--- src/rtl/ps2_scancode_ctrl.sv ---
// ps2_scancode_ctrl: pops scancode bytes from the PS/2 keyboard FIFO, folds E0/F0 prefixes
// into one key event per scancode, presents events on a valid/ready port, and tracks the
// held key, the press count, shift/ctrl state and a sticky FIFO overflow flag.
// Optional feature: define PS2CTRL_REPEAT_FILTER_EN to drop typematic repeat makes in DECODE.
module ps2_scancode_ctrl #(
    parameter int unsigned CNT_W    = 8,
    parameter logic [7:0]  EXT_CODE = 8'hE0,
    parameter logic [7:0]  BRK_CODE = 8'hF0
) (
    input  logic             clk_i,
    input  logic             clrn_i,
    input  logic [7:0]       ps2_data_i,
    input  logic             ps2_ready_i,
    input  logic             ps2_overflow_i,
    output logic             ps2_nextdata_n_o,
    output logic             evt_valid_o,
    input  logic             evt_ready_i,
    output logic [7:0]       evt_code_o,
    output logic             evt_ext_o,
    output logic             evt_break_o,
    output logic             key_held_o,
    output logic [8:0]       held_code_o,
    output logic [CNT_W-1:0] press_cnt_o,
    output logic             shift_flag_o,
    output logic             ctrl_flag_o,
    output logic             err_ovf_o,
    input  logic             err_clr_i
);

    localparam logic [7:0] LShiftCode = 8'h12;
    localparam logic [7:0] RShiftCode = 8'h59;
    localparam logic [7:0] CtrlCode   = 8'h14;

    typedef enum logic [1:0] {StIdle, StPop, StDecode, StEmit} state_e;

    state_e           state_q;
    logic [7:0]       byte_q;
    logic             ext_pend_q;
    logic             brk_pend_q;
    logic             nextdata_n_q;
    logic             evt_valid_q;
    logic [7:0]       evt_code_q;
    logic             evt_ext_q;
    logic             evt_break_q;
    logic             key_held_q;
    logic [8:0]       held_code_q;
    logic [CNT_W-1:0] press_cnt_q;
    logic             shift_q;
    logic             ctrl_q;
    logic             err_ovf_q;

    logic [8:0] evt_key;
    logic [8:0] dec_key;
    logic       evt_is_shift;
    logic       evt_is_ctrl;
    logic       drop_repeat;

    assign evt_key      = {evt_ext_q, evt_code_q};
    assign dec_key      = {ext_pend_q, byte_q};
    assign evt_is_shift = !evt_ext_q && ((evt_code_q == LShiftCode) ||
                                         (evt_code_q == RShiftCode));
    assign evt_is_ctrl  = (evt_code_q == CtrlCode);

`ifdef PS2CTRL_REPEAT_FILTER_EN
    // A make of the key already held is a typematic repeat and is swallowed.
    assign drop_repeat = !brk_pend_q && key_held_q && (dec_key == held_code_q);
`else
    assign drop_repeat = 1'b0;
`endif

    // Byte sequencer FSM: pop, decode prefixes, emit one event and apply key-state updates.
    always_ff @(posedge clk_i or negedge clrn_i) begin
        if (!clrn_i) begin
            state_q      <= StIdle;
            byte_q       <= '0;
            ext_pend_q   <= 1'b0;
            brk_pend_q   <= 1'b0;
            nextdata_n_q <= 1'b1;
            evt_valid_q  <= 1'b0;
            evt_code_q   <= '0;
            evt_ext_q    <= 1'b0;
            evt_break_q  <= 1'b0;
            key_held_q   <= 1'b0;
            held_code_q  <= '0;
            press_cnt_q  <= '0;
            shift_q      <= 1'b0;
            ctrl_q       <= 1'b0;
        end else begin
            // Pop strobe is low only for the single cycle spent in POP.
            nextdata_n_q <= 1'b1;
            unique case (state_q)
                StIdle: begin
                    if (ps2_ready_i) begin
                        byte_q       <= ps2_data_i;
                        nextdata_n_q <= 1'b0;
                        state_q      <= StPop;
                    end
                end
                StPop: begin
                    state_q <= StDecode;
                end
                StDecode: begin
                    if (byte_q == EXT_CODE) begin
                        ext_pend_q <= 1'b1;
                        state_q    <= StIdle;
                    end else if (byte_q == BRK_CODE) begin
                        brk_pend_q <= 1'b1;
                        state_q    <= StIdle;
                    end else if (drop_repeat) begin
                        ext_pend_q <= 1'b0;
                        brk_pend_q <= 1'b0;
                        state_q    <= StIdle;
                    end else begin
                        evt_code_q  <= byte_q;
                        evt_ext_q   <= ext_pend_q;
                        evt_break_q <= brk_pend_q;
                        evt_valid_q <= 1'b1;
                        state_q     <= StEmit;
                    end
                end
                StEmit: begin
                    if (evt_ready_i) begin
                        evt_valid_q <= 1'b0;
                        ext_pend_q  <= 1'b0;
                        brk_pend_q  <= 1'b0;
                        state_q     <= StIdle;
                        if (evt_break_q) begin
                            if (evt_key == held_code_q) begin
                                key_held_q <= 1'b0;
                            end
                            if (evt_is_shift) begin
                                shift_q <= 1'b0;
                            end
                            if (evt_is_ctrl) begin
                                ctrl_q <= 1'b0;
                            end
                        end else begin
                            if (!key_held_q || (evt_key != held_code_q)) begin
                                press_cnt_q <= press_cnt_q + CNT_W'(1);
                            end
                            held_code_q <= evt_key;
                            key_held_q  <= 1'b1;
                            if (evt_is_shift) begin
                                shift_q <= 1'b1;
                            end
                            if (evt_is_ctrl) begin
                                ctrl_q <= 1'b1;
                            end
                        end
                    end
                end
                default: begin
                    state_q <= StIdle;
                end
            endcase
        end
    end

    // Sticky overflow flag; a new overflow wins over a simultaneous clear.
    always_ff @(posedge clk_i or negedge clrn_i) begin
        if (!clrn_i) begin
            err_ovf_q <= 1'b0;
        end else if (ps2_overflow_i) begin
            err_ovf_q <= 1'b1;
        end else if (err_clr_i) begin
            err_ovf_q <= 1'b0;
        end
    end

    assign ps2_nextdata_n_o = nextdata_n_q;
    assign evt_valid_o      = evt_valid_q;
    assign evt_code_o       = evt_code_q;
    assign evt_ext_o        = evt_ext_q;
    assign evt_break_o      = evt_break_q;
    assign key_held_o       = key_held_q;
    assign held_code_o      = held_code_q;
    assign press_cnt_o      = press_cnt_q;
    assign shift_flag_o     = shift_q;
    assign ctrl_flag_o      = ctrl_q;
    assign err_ovf_o        = err_ovf_q;

endmodule

--- config.mk ---
export PLATFORM = asap7
export DESIGN_NAME = ps2_scancode_ctrl
export DESIGN_NICKNAME = d
export VERILOG_FILES = /design/src/rtl/ps2_scancode_ctrl.sv
export SDC_FILE = /design/constraint.sdc
export NUM_CORES = 1
export LEC_CHECK = 0
export BUFFER_PORTS_ARGS = -buffer_cell BUFx4_ASAP7_75t_R
export CORE_MARGIN = 1
export CORE_UTILIZATION = 34
export CORNER = TC
export DETAILED_ROUTE_END_ITERATION = 10
export PLACE_DENSITY = 0.52
export SYNTH_ARGS = -nofsm -noshare
export SYNTH_HDL_FRONTEND = slang
export SYNTH_SLANG_ARGS = --single-unit
--- constraint.sdc ---
# times in ps, capacitances in fF
create_clock -name clk_i -period 810 [get_ports clk_i]
set_input_delay 40.5 -clock clk_i [delete_from_list [all_inputs] [get_ports clk_i]]
set_output_delay 40.5 -clock clk_i [all_outputs]
set_load 5 [all_outputs]
==> results of run 1 <==
cell type report:
cell class              instances  area, µm²  area share [%]
tie cells                      45       1.97            4.85
multi-input cells             119       12.4            30.5
well taps                      70       2.04            5.03
inverters                      40       1.78            4.38
clock buffers                   7      0.612            1.51
repair buffers                 47       4.77            11.7
flip-flops and latches         45       17.1            42.0
Yosys cell counts, drive strengths merged, types with 2 or more instances:
cell / count
AND2: 3
AND3: 8
AND4: 4
AND5: 3
AO21: 12
AO221: 2
AOI21: 2
AOI22: 2
BUF: 7
DFFASRHQN: 45
INV: 40
NAND2: 24
NOR2: 14
OA21: 21
OAI21: 4
OR3: 5
OR4: 3
XNOR2: 9
XOR2: 2
where the power goes:
group	leakage (nW)	switching (mW)	internal [mW]
clock network	0.648	0.0191	0.0117
logic	18.5	0.102	0.0892
registers	8.26	0.0306	0.107
path summary, 6_finish.rpt:
path | startpoint | to | slack, ps | cells past startpoint
setup / recovery | state_q[1]$_DFFE_PN0P_ | press_cnt_o[5]$_DFFE_PN0P_ | 465 | 6
hold / removal | ps2_data_i[5] | byte_q[5]$_DFFE_PN0P_ | 7 | 2
setup reg to reg | state_q[1]$_DFFE_PN0P_ | press_cnt_o[5]$_DFFE_PN0P_ | 465 | 6
hold reg to reg | brk_pend_q$_DFFE_PN0P_ | brk_pend_q$_DFFE_PN0P_ | 56 | 1
max in group asynchronous | clrn_i | ps2_nextdata_n_o$_DFF_PN1_ | 731 | 2
min in group asynchronous | clrn_i | held_code_o[7]$_DFFE_PN0P_ | 14 | 2
worst reg2reg max path, stage delays in order, from the launching register on:
cell	delay (ps)
DFFASRHQNx1	85
INVx2	22
AND3x1	59
AND2x4	50
AND4x2	50
AND3x1	36
XNOR2x1	25
metal layers:
| layer | vias to the layer above | GRT usage (%) | share of wire [%] |
|---|---|---|---|
| M4 | 31 | 1.98 | 6.8 |
| M3 | 96 | 10.6 | 49 |
| M7 | - | 0 | 0 |
| M1 | 805 | - | - |
| M6 | 0 | 0 | 0 |
| M2 | 1130 | 11.7 | 39 |
| M5 | 0 | 2.05 | 5.1 |
metrics by stage:
stage	instances	hold slack [ps]	total power [mW]	util, %	setup slack [ps]
floorplan	256	13.8	0.282	-	517
global placement	365	58.9	0.333	43.9	471
detailed placement	365	59.1	0.334	43.9	465
CTS	372	0.534	0.363	44.6	462
global route	373	0.517	0.375	44.7	451
finish	373	6.66	0.360	44.7	465
sequential cells by signal, summed over array words and instances, names as in the netlist:
register,flops
evt_ext_o,1
state_q,2
evt_valid_o,1
evt_break_o,1
brk_pend_q,1
key_held_o,1
held_code_o,9
ps2_nextdata_n_o,1
byte_q,8
shift_flag_o,1
err_ovf_o,1
evt_code_o,8
press_cnt_o,8
ext_pend_q,1
ctrl_flag_o,1
kinds of logic (layout without fill, tap and decap cells):
group	count (synthesis)	count (layout)	share of synthesized area, %
xor+xnor	11	11	5.72
flops	45	45	53.6
other cells	1	45	0.137
compound gates	43	43	14.1
buf+inv	47	94	7.42
simple gates	65	65	19.1
what timing repair did:
item | in CTS | in global routing
setup buffers | 0 | 0
hold endpoints to repair | 0 | 14
hold buffers | 0 | 1
==> flow_metrics.tcl, run 1 <==
set metrics [dict create \
    status "complete, no violations" \
    nets 317 \
    num_antenna_cells 0 \
    fillers 505 \
    clockBufferDepth 2 \
    cp-start-kind "flip-flop" \
    dieArea_um2 136 \
    holdCritPathClass "input port to flip-flop" \
    antenna_left 0 \
    dpl_cell_area_um2 39.9 \
    netlist-cell-type-count 27 \
    cts_max_level 2 \
    cts_root_buf "BUFx2" \
    clk_pin_slew_ps 38 \
    drt-initial-drc-count 46 \
    critical_path.max_stage_delay_ps 85 \
    crit_chain "INVx2 -> AND3x1 -> AND2x4 -> AND4x2 -> AND3x1 -> XNOR2x1" \
    grt-ovfl-total 0 \
    slowest_stage "DFFASRHQNx1" \
    clk_latency_ps 54 \
    end_kind "flip-flop" \
    drive_gt1_share_pct 29.4 \
    die_w_um 11.7 \
    crit_required_ps 844 \
    avgSynthCellArea_um2 0.150 \
    dieHeight_um 11.7 \
    grt_pass1_vias 1886 \
    fin_tns_setup_ps 0 \
    initial_core_util_pct 35.1 \
    io_pins 47 \
    cts_buffers 5 \
    syn_area_um2 31.8 \
    cp_data_arrival_time_ps 379 \
    slew_headroom_pct 48.1 \
    setup_viol 0 \
    finalCritPeriodShare_pct 42.6 \
    fmax_ghz 2.90 \
    synthTopCellsByArea "DFFASRHQNx1, OA21x2, NAND2x1" \
    via_per_inst 5.53 \
    crit_fanout 21 \
    drt-m2-wl_um 226 \
    ir_worst_vdd_mv 1.83 \
    cap_violations 0 \
    tritoncts "built" \
    wl_m3_um 279 \
    final_common_cell "BUFx4" \
    place_congestion 0.525 \
    drt_first_pass_iters 3 \
    wl_per_cell_um 1.54 \
    wl_m4_um 39 \
    rows 35 \
    grt_pass1_wl_um 924 \
    p_leak_nw 27.4 \
    clock_sink_count 45 \
    path_common_cell "AND3x1" \
    drc 0 \
    drv_slew 0 \
    synth-warning-count 1 \
    seq_area_frac_synth_pct 53.6 \
    synth_top_area_share_pct 53.6 \
    worst_slew_pin_slew_ps 166 \
    grt.total_usage_pct 5.37 \
    path_delay_family "simple AND/OR/NAND/NOR gates" \
    cp_num_buf_inv 1 \
    port_buffers 46 \
    finalHoldViolCount 0 \
    fin_worst_skew_ps 6.11 \
    yosys.area.top_type "DFFASRHQNx1" \
    ctsResizeCount 0 \
    grt_max_degree 46 \
    critical_path_class "flip-flop to flip-flop" \
    synth-seq-cells 45 \
    core_area_um2 90.8 \
    final_area_um2 40.6 \
    hpwl_um 443 \
    pwr_density_cell_mw_per_mm2 8870 \
    wirelength_um 574 \
    rsz0062_at_grt "no" \
    area_growth_syn_to_layout_pct 27.5 \
    async_flop_share_pct 100 \
    vias 2062 \
    finalCriticalPeriod_ps 345 \
    syn_inst 212 \
    final_cell_mix "BUFx4, DFFASRHQNx1, TIEHIx1, INVx1, NAND2x1" \
    synth-main-ff-cell "DFFASRHQNx1" \
]
Power figures use the tool's default switching activity.
==> run 2: changes to the inputs <==
--- a/config.mk
+++ b/config.mk
@@ -10,7 +10,7 @@
 export CORE_UTILIZATION = 34
 export CORNER = TC
 export DETAILED_ROUTE_END_ITERATION = 10
-export PLACE_DENSITY = 0.52
+export PLACE_DENSITY = 0.54
 export SYNTH_ARGS = -nofsm -noshare
 export SYNTH_HDL_FRONTEND = slang
 export SYNTH_SLANG_ARGS = --single-unit
==> constraint.sdc (replaced) <==
# times in ps, capacitances in fF
create_clock -name clk_i -period 300 [get_ports clk_i]
set_input_delay 15 -clock clk_i [delete_from_list [all_inputs] [get_ports clk_i]]
set_output_delay 15 -clock clk_i [all_outputs]
set_load 5 [all_outputs]
==> run 2 against run 1 <==
Against the previous run:
- clock power grew to 2.7 times the previous value
- final cell count grew 10%
- non-clock buffer count grew 37
- critical endpoint unchanged
- clock-buffer cell count shrank 2
- fmax grew 23%
- critical path depth is the same
- die area is the same
- worst hold slack lost 1.9 ps
- first-iteration DRC count grew 100%
- setup slack lost 440 ps
- wire length grew 5.9%
- power grew to 2.8 times the previous value
==> flow_metrics.tcl, run 2 (synthesized netlist as in run 1, its figures left out) <==
set metrics [dict create \
    grt_max_degree 45 \
    dieHeight_um 11.7 \
    critical_path_class "flip-flop to flip-flop" \
    area_growth_syn_to_layout_pct 36.8 \
    drt-initial-drc-count 94 \
    clockBufferDepth 2 \
    drc 0 \
    drv_slew 0 \
    crit_fanout 6 \
    clk_latency_ps 58 \
    setup_viol 0 \
    rsz0062_at_grt "no" \
    post-cts-setup-buffer-count 0 \
    cap_violations 0 \
    final_cell_mix "BUFx4, DFFASRHQNx1, TIEHIx1, INVx1, BUFx2" \
    cts_buffers 5 \
    cts_root_buf "BUFx2" \
    p_leak_nw 30.7 \
    io_pins 47 \
    core_area_um2 90.8 \
    crit_required_ps 336 \
    worst_slew_pin_slew_ps 198 \
    fin_worst_skew_ps 8.29 \
    vias 2226 \
    wl_m4_um 40 \
    drive_gt1_share_pct 37.2 \
    cp_data_arrival_time_ps 316 \
    top_layer "M5" \
    via_per_inst 5.42 \
    cp-start-kind "flip-flop" \
    end_kind "flip-flop" \
    die_w_um 11.7 \
    initial_core_util_pct 35.1 \
    ir_worst_vdd_mv 4.89 \
    finalCritPeriodShare_pct 93.3 \
    dieArea_um2 136 \
    fin_tns_setup_ps 0 \
    drt-m2-wl_um 236 \
    final_common_cell "BUFx4" \
    clk_pin_slew_ps 47 \
    holdCritPathClass "input port to asynchronous set/reset pin" \
    grt.total_usage_pct 5.65 \
    pwr_density_cell_mw_per_mm2 23200 \
    drt_first_pass_iters 3 \
    port_buffers 46 \
    cts_max_level 2 \
    place_congestion 0.506 \
    status "complete, no violations" \
    wl_m3_um 305 \
    fmax_ghz 3.57 \
    worstReg2RegStart "evt_code_o[0]$_DFFE_PN0P_" \
    tritoncts "built" \
    largest_reg_flops 9 \
    wirelength_um 608 \
    clock_sink_count 45 \
    rows 35 \
    finalCriticalPeriod_ps 280 \
    grt_pass1_vias 2156 \
    nets 354 \
    slew_headroom_pct 38.0 \
    grt_pass1_wl_um 984 \
    hpwl_um 462 \
    grt-ovfl-total 0 \
    wl_per_cell_um 1.48 \
    finalHoldViolCount 0 \
    num_antenna_cells 0 \
    cp-startpoint "evt_code_o[0]$_DFFE_PN0P_" \
    power_mw 1.01 \
    antenna_left 0 \
]
==> run 2: area by class of cell <==
| type | count | area, µm² |
|---|---|---|
| fill | 525 | 47.3 |
| sequential | 45 | 17.1 |
| multi-input combinational | 119 | 12.4 |
| timing repair buffer | 84 | 7.70 |
| tap | 70 | 2.04 |
| tie | 45 | 1.97 |
| inverter | 40 | 1.78 |
| clock buffer | 5 | 0.365 |
| clock inverter | 3 | 0.262 |
==> run 2: worst paths after layout <==
check,to,slack (ps),depth (start not counted)
max in group asynchronous,state_q[1]$_DFFE_PN0P_,196,5
max reg2reg,press_cnt_o[5]$_DFFE_PN0P_,20,6
min in group clk_i,byte_q[4]$_DFFE_PN0P_,6,3
min,ps2_nextdata_n_o$_DFF_PN1_,5,5
min reg2reg,ext_pend_q$_DFFE_PN0P_,55,1
max,press_cnt_o[5]$_DFFE_PN0P_,20,6
==> run 2: per-stage QoR <==
stage	worst slack, ps	instances	hold slack [ps]	cell area, µm²	utilization, %
2_1_floorplan	6.92	256	-11.7	33.8	-
3_3_place_gp	27.4	377	41.8	41.0	45.2
3_5_place_dp	25.2	377	41.3	41.0	45.2
4_1_cts	21.4	411	4.00	43.6	47.9
5_1_grt	14.4	411	2.62	43.6	47.9
6_report	20.2	411	4.76	43.6	47.9
==> run 2: critical path: stages (launching register included) <==
cell         delay (ps)
DFFASRHQNx1          81
XOR2x2               40
AO221x1              26
NOR3x1               25
NAND2x2              24
AND3x1               38
XNOR2x1              24
==> run 2: power by group <==
| part | total (mW) | switching, mW | internal (mW) |
|---|---|---|---|
| clock | 0.0844 | 0.0619 | 0.0224 |
| sequential | 0.358 | 0.0684 | 0.290 |
| combinational | 0.568 | 0.297 | 0.271 |
==> run 2: routing by layer <==
metal	up-vias	GRT usage (%)
M1	879	-
M2	1230	11.8
M3	85	11.6
M4	32	2.25
M5	0	1.87
M6	0	0
M7	-	0
==> run 2: timing repair <==
item,CTS,global route
endpoints found under the hold margin,55,0
resized for setup,0,0
hold buffers,26,0
==> run 3: changes to the inputs <==
--- a/config.mk
+++ b/config.mk
@@ -10,7 +10,7 @@
 export CORE_UTILIZATION = 34
 export CORNER = TC
 export DETAILED_ROUTE_END_ITERATION = 10
-export PLACE_DENSITY = 0.54
+export PLACE_DENSITY = 0.52
 export SYNTH_ARGS = -nofsm -noshare
 export SYNTH_HDL_FRONTEND = slang
 export SYNTH_SLANG_ARGS = --single-unit
==> constraint.sdc (replaced) <==
# times in ps, capacitances in fF
create_clock -name clk_i -period 260 [get_ports clk_i]
set_input_delay 13 -clock clk_i [delete_from_list [all_inputs] [get_ports clk_i]]
set_output_delay 13 -clock clk_i [all_outputs]
set_load 5 [all_outputs]
==> run 3 against run 2 <==
Against the previous run:
- the run now ends with negative setup slack unresolved
- final cell count increased by 5.1%
- clock power increased by 22%
- wire length increased by 1.2%
- critical path type unchanged
- largest cell class unchanged
==> flow_metrics.tcl, run 3 (synthesized netlist as in run 1, its figures left out) <==
set metrics [dict create \
    via_per_inst 5.34 \
    antenna_left 0 \
    critical_path_class "flip-flop to flip-flop" \
    finalCriticalPeriod_ps 264 \
    io_pins 47 \
    worst_slew_pin_slew_ps 194 \
    holdCritPathClass "input port to asynchronous set/reset pin" \
    grt_max_degree 45 \
    clock_sink_count 45 \
    final_common_cell "BUFx4" \
    vias 2309 \
    hpwl_um 471 \
    cap_violations 0 \
    dieHeight_um 11.7 \
    crit_required_ps 296 \
    end_kind "flip-flop" \
    setup_viol 5 \
    place_congestion 0.517 \
    drt-m2-wl_um 247 \
    cts_buffers 5 \
    clk_pin_slew_ps 41 \
    slowest_stage "DFFASRHQNx1" \
    drt-initial-drc-count 37 \
    pwr_density_cell_mw_per_mm2 27200 \
    violations "negative setup slack" \
    ir_worst_vdd_mv 6.05 \
    finalHoldViolCount 0 \
    fin_tns_setup_ps -14.4 \
    area_growth_syn_to_layout_pct 43.9 \
    nets 375 \
    drt_first_pass_iters 2 \
    cts_max_level 2 \
    fmax_ghz 3.78 \
    clk_latency_ps 56 \
    crit_fanout 6 \
    finalCritPeriodShare_pct 102 \
    cp_data_arrival_time_ps 300 \
    pre_cts_ws_ps -8.40 \
    fin_ws_ps -4.31 \
    grt.total_usage_pct 5.82 \
    drive_gt1_share_pct 42.3 \
    drc 0 \
    core_area_um2 90.8 \
    status "complete, but fails checks" \
    rsz0062_at_grt "yes" \
    dieArea_um2 136 \
    slew_headroom_pct 39.5 \
    rows 35 \
    largest_reg_flops 9 \
    clockBufferDepth 2 \
    p_leak_nw 33.9 \
    grt_pass1_vias 2141 \
    crit_chain "XOR2x2 -> AO221x1 -> NOR3x1 -> NAND2x2 -> AND4x1 -> XNOR2x1" \
    drv_slew 0 \
    reg2regPathDepth 6 \
    initial_core_util_pct 35.1 \
    die_w_um 11.7 \
    wl_per_cell_um 1.42 \
    cp-start-kind "flip-flop" \
    critical_path.max_stage_delay_ps 71 \
    wl_m3_um 295 \
    final_cell_mix "BUFx4, DFFASRHQNx1, TIEHIx1, INVx1, BUFx2" \
    grt-ovfl-total 0 \
    wl_m4_um 47 \
    port_buffers 46 \
    num_antenna_cells 0 \
    tritoncts "built" \
    cts_root_buf "BUFx2" \
    grt_pass1_wl_mm 1.01 \
    fin_worst_skew_ps 5.50 \
    wirelength_um 615 \
]
[run 3: timing repair]
| item | in CTS | in global routing |
|---|---|---|
| hold buffers | 26 | 0 |
| resized for setup | 2 | 1 |
| endpoints found under the hold margin | 55 | 0 |
| setup endpoints to repair | 6 | 6 |
| setup buffers | 4 | 1 |
| pin swaps | 2 | 4 |
[run 3: final cells by class]
cell class,instances,area [µm²]
tie cells,45,1.97
multi-input cells,119,12.6
fillers,526,45.0
repair buffers,105,9.68
well taps,70,2.04
inverters,40,1.81
clock inverters,1,0.0729
flip-flops and latches,45,17.1
clock buffers,7,0.612
[run 3: worst paths after layout]
kind | start | endpoint | slack [ps]
worst max-delay path | held_code_o[5]$_DFFE_PN0P_ | press_cnt_o[3]$_DFFE_PN0P_ | -4
worst min-delay path | clrn_i | ps2_nextdata_n_o$_DFF_PN1_ | 7
min in group clk_i | ps2_data_i[5] | byte_q[5]$_DFFE_PN0P_ | 11
worst max register to register | held_code_o[5]$_DFFE_PN0P_ | press_cnt_o[3]$_DFFE_PN0P_ | -4
max in group asynchronous | clrn_i | state_q[1]$_DFFE_PN0P_ | 159
worst min register to register | brk_pend_q$_DFFE_PN0P_ | brk_pend_q$_DFFE_PN0P_ | 56
[run 3: where the power goes]
part	switching [mW]	total (mW)	internal [mW]
clock network	0.0656	0.103	0.0379
registers	0.0712	0.405	0.334
logic	0.370	0.740	0.370
[run 3: through the flow]
stage | std cells | hold WS, ps | cell area, µm² | power, mW | utilization (%)
after floorplan | 256 | -13.7 | 33.8 | 0.881 | -
after global placement | 393 | 39.3 | 42.6 | 1.13 | 46.9
after detailed placement | 393 | 37.9 | 42.6 | 1.13 | 46.9
after CTS | 431 | 5.73 | 45.7 | 1.26 | 50.3
after global routing | 432 | 5.03 | 45.8 | 1.30 | 50.4
final | 432 | 7.29 | 45.8 | 1.25 | 50.4
[run 3: critical path: cells and delay by family, from the launching register on]
kind	cells	cell delay (ps)
compound gates	1	26
xor+xnor	2	62
flops	1	71
simple gates	3	85
[run 3: metal layers]
metal,vias up,part of all wire (%),GRT usage (%)
M7,-,0,0
M6,0,0,0
M4,32,7.6,2.31
M5,0,4.1,1.90
M2,1251,40,13.0
M1,922,-,-
M3,104,48,11.3
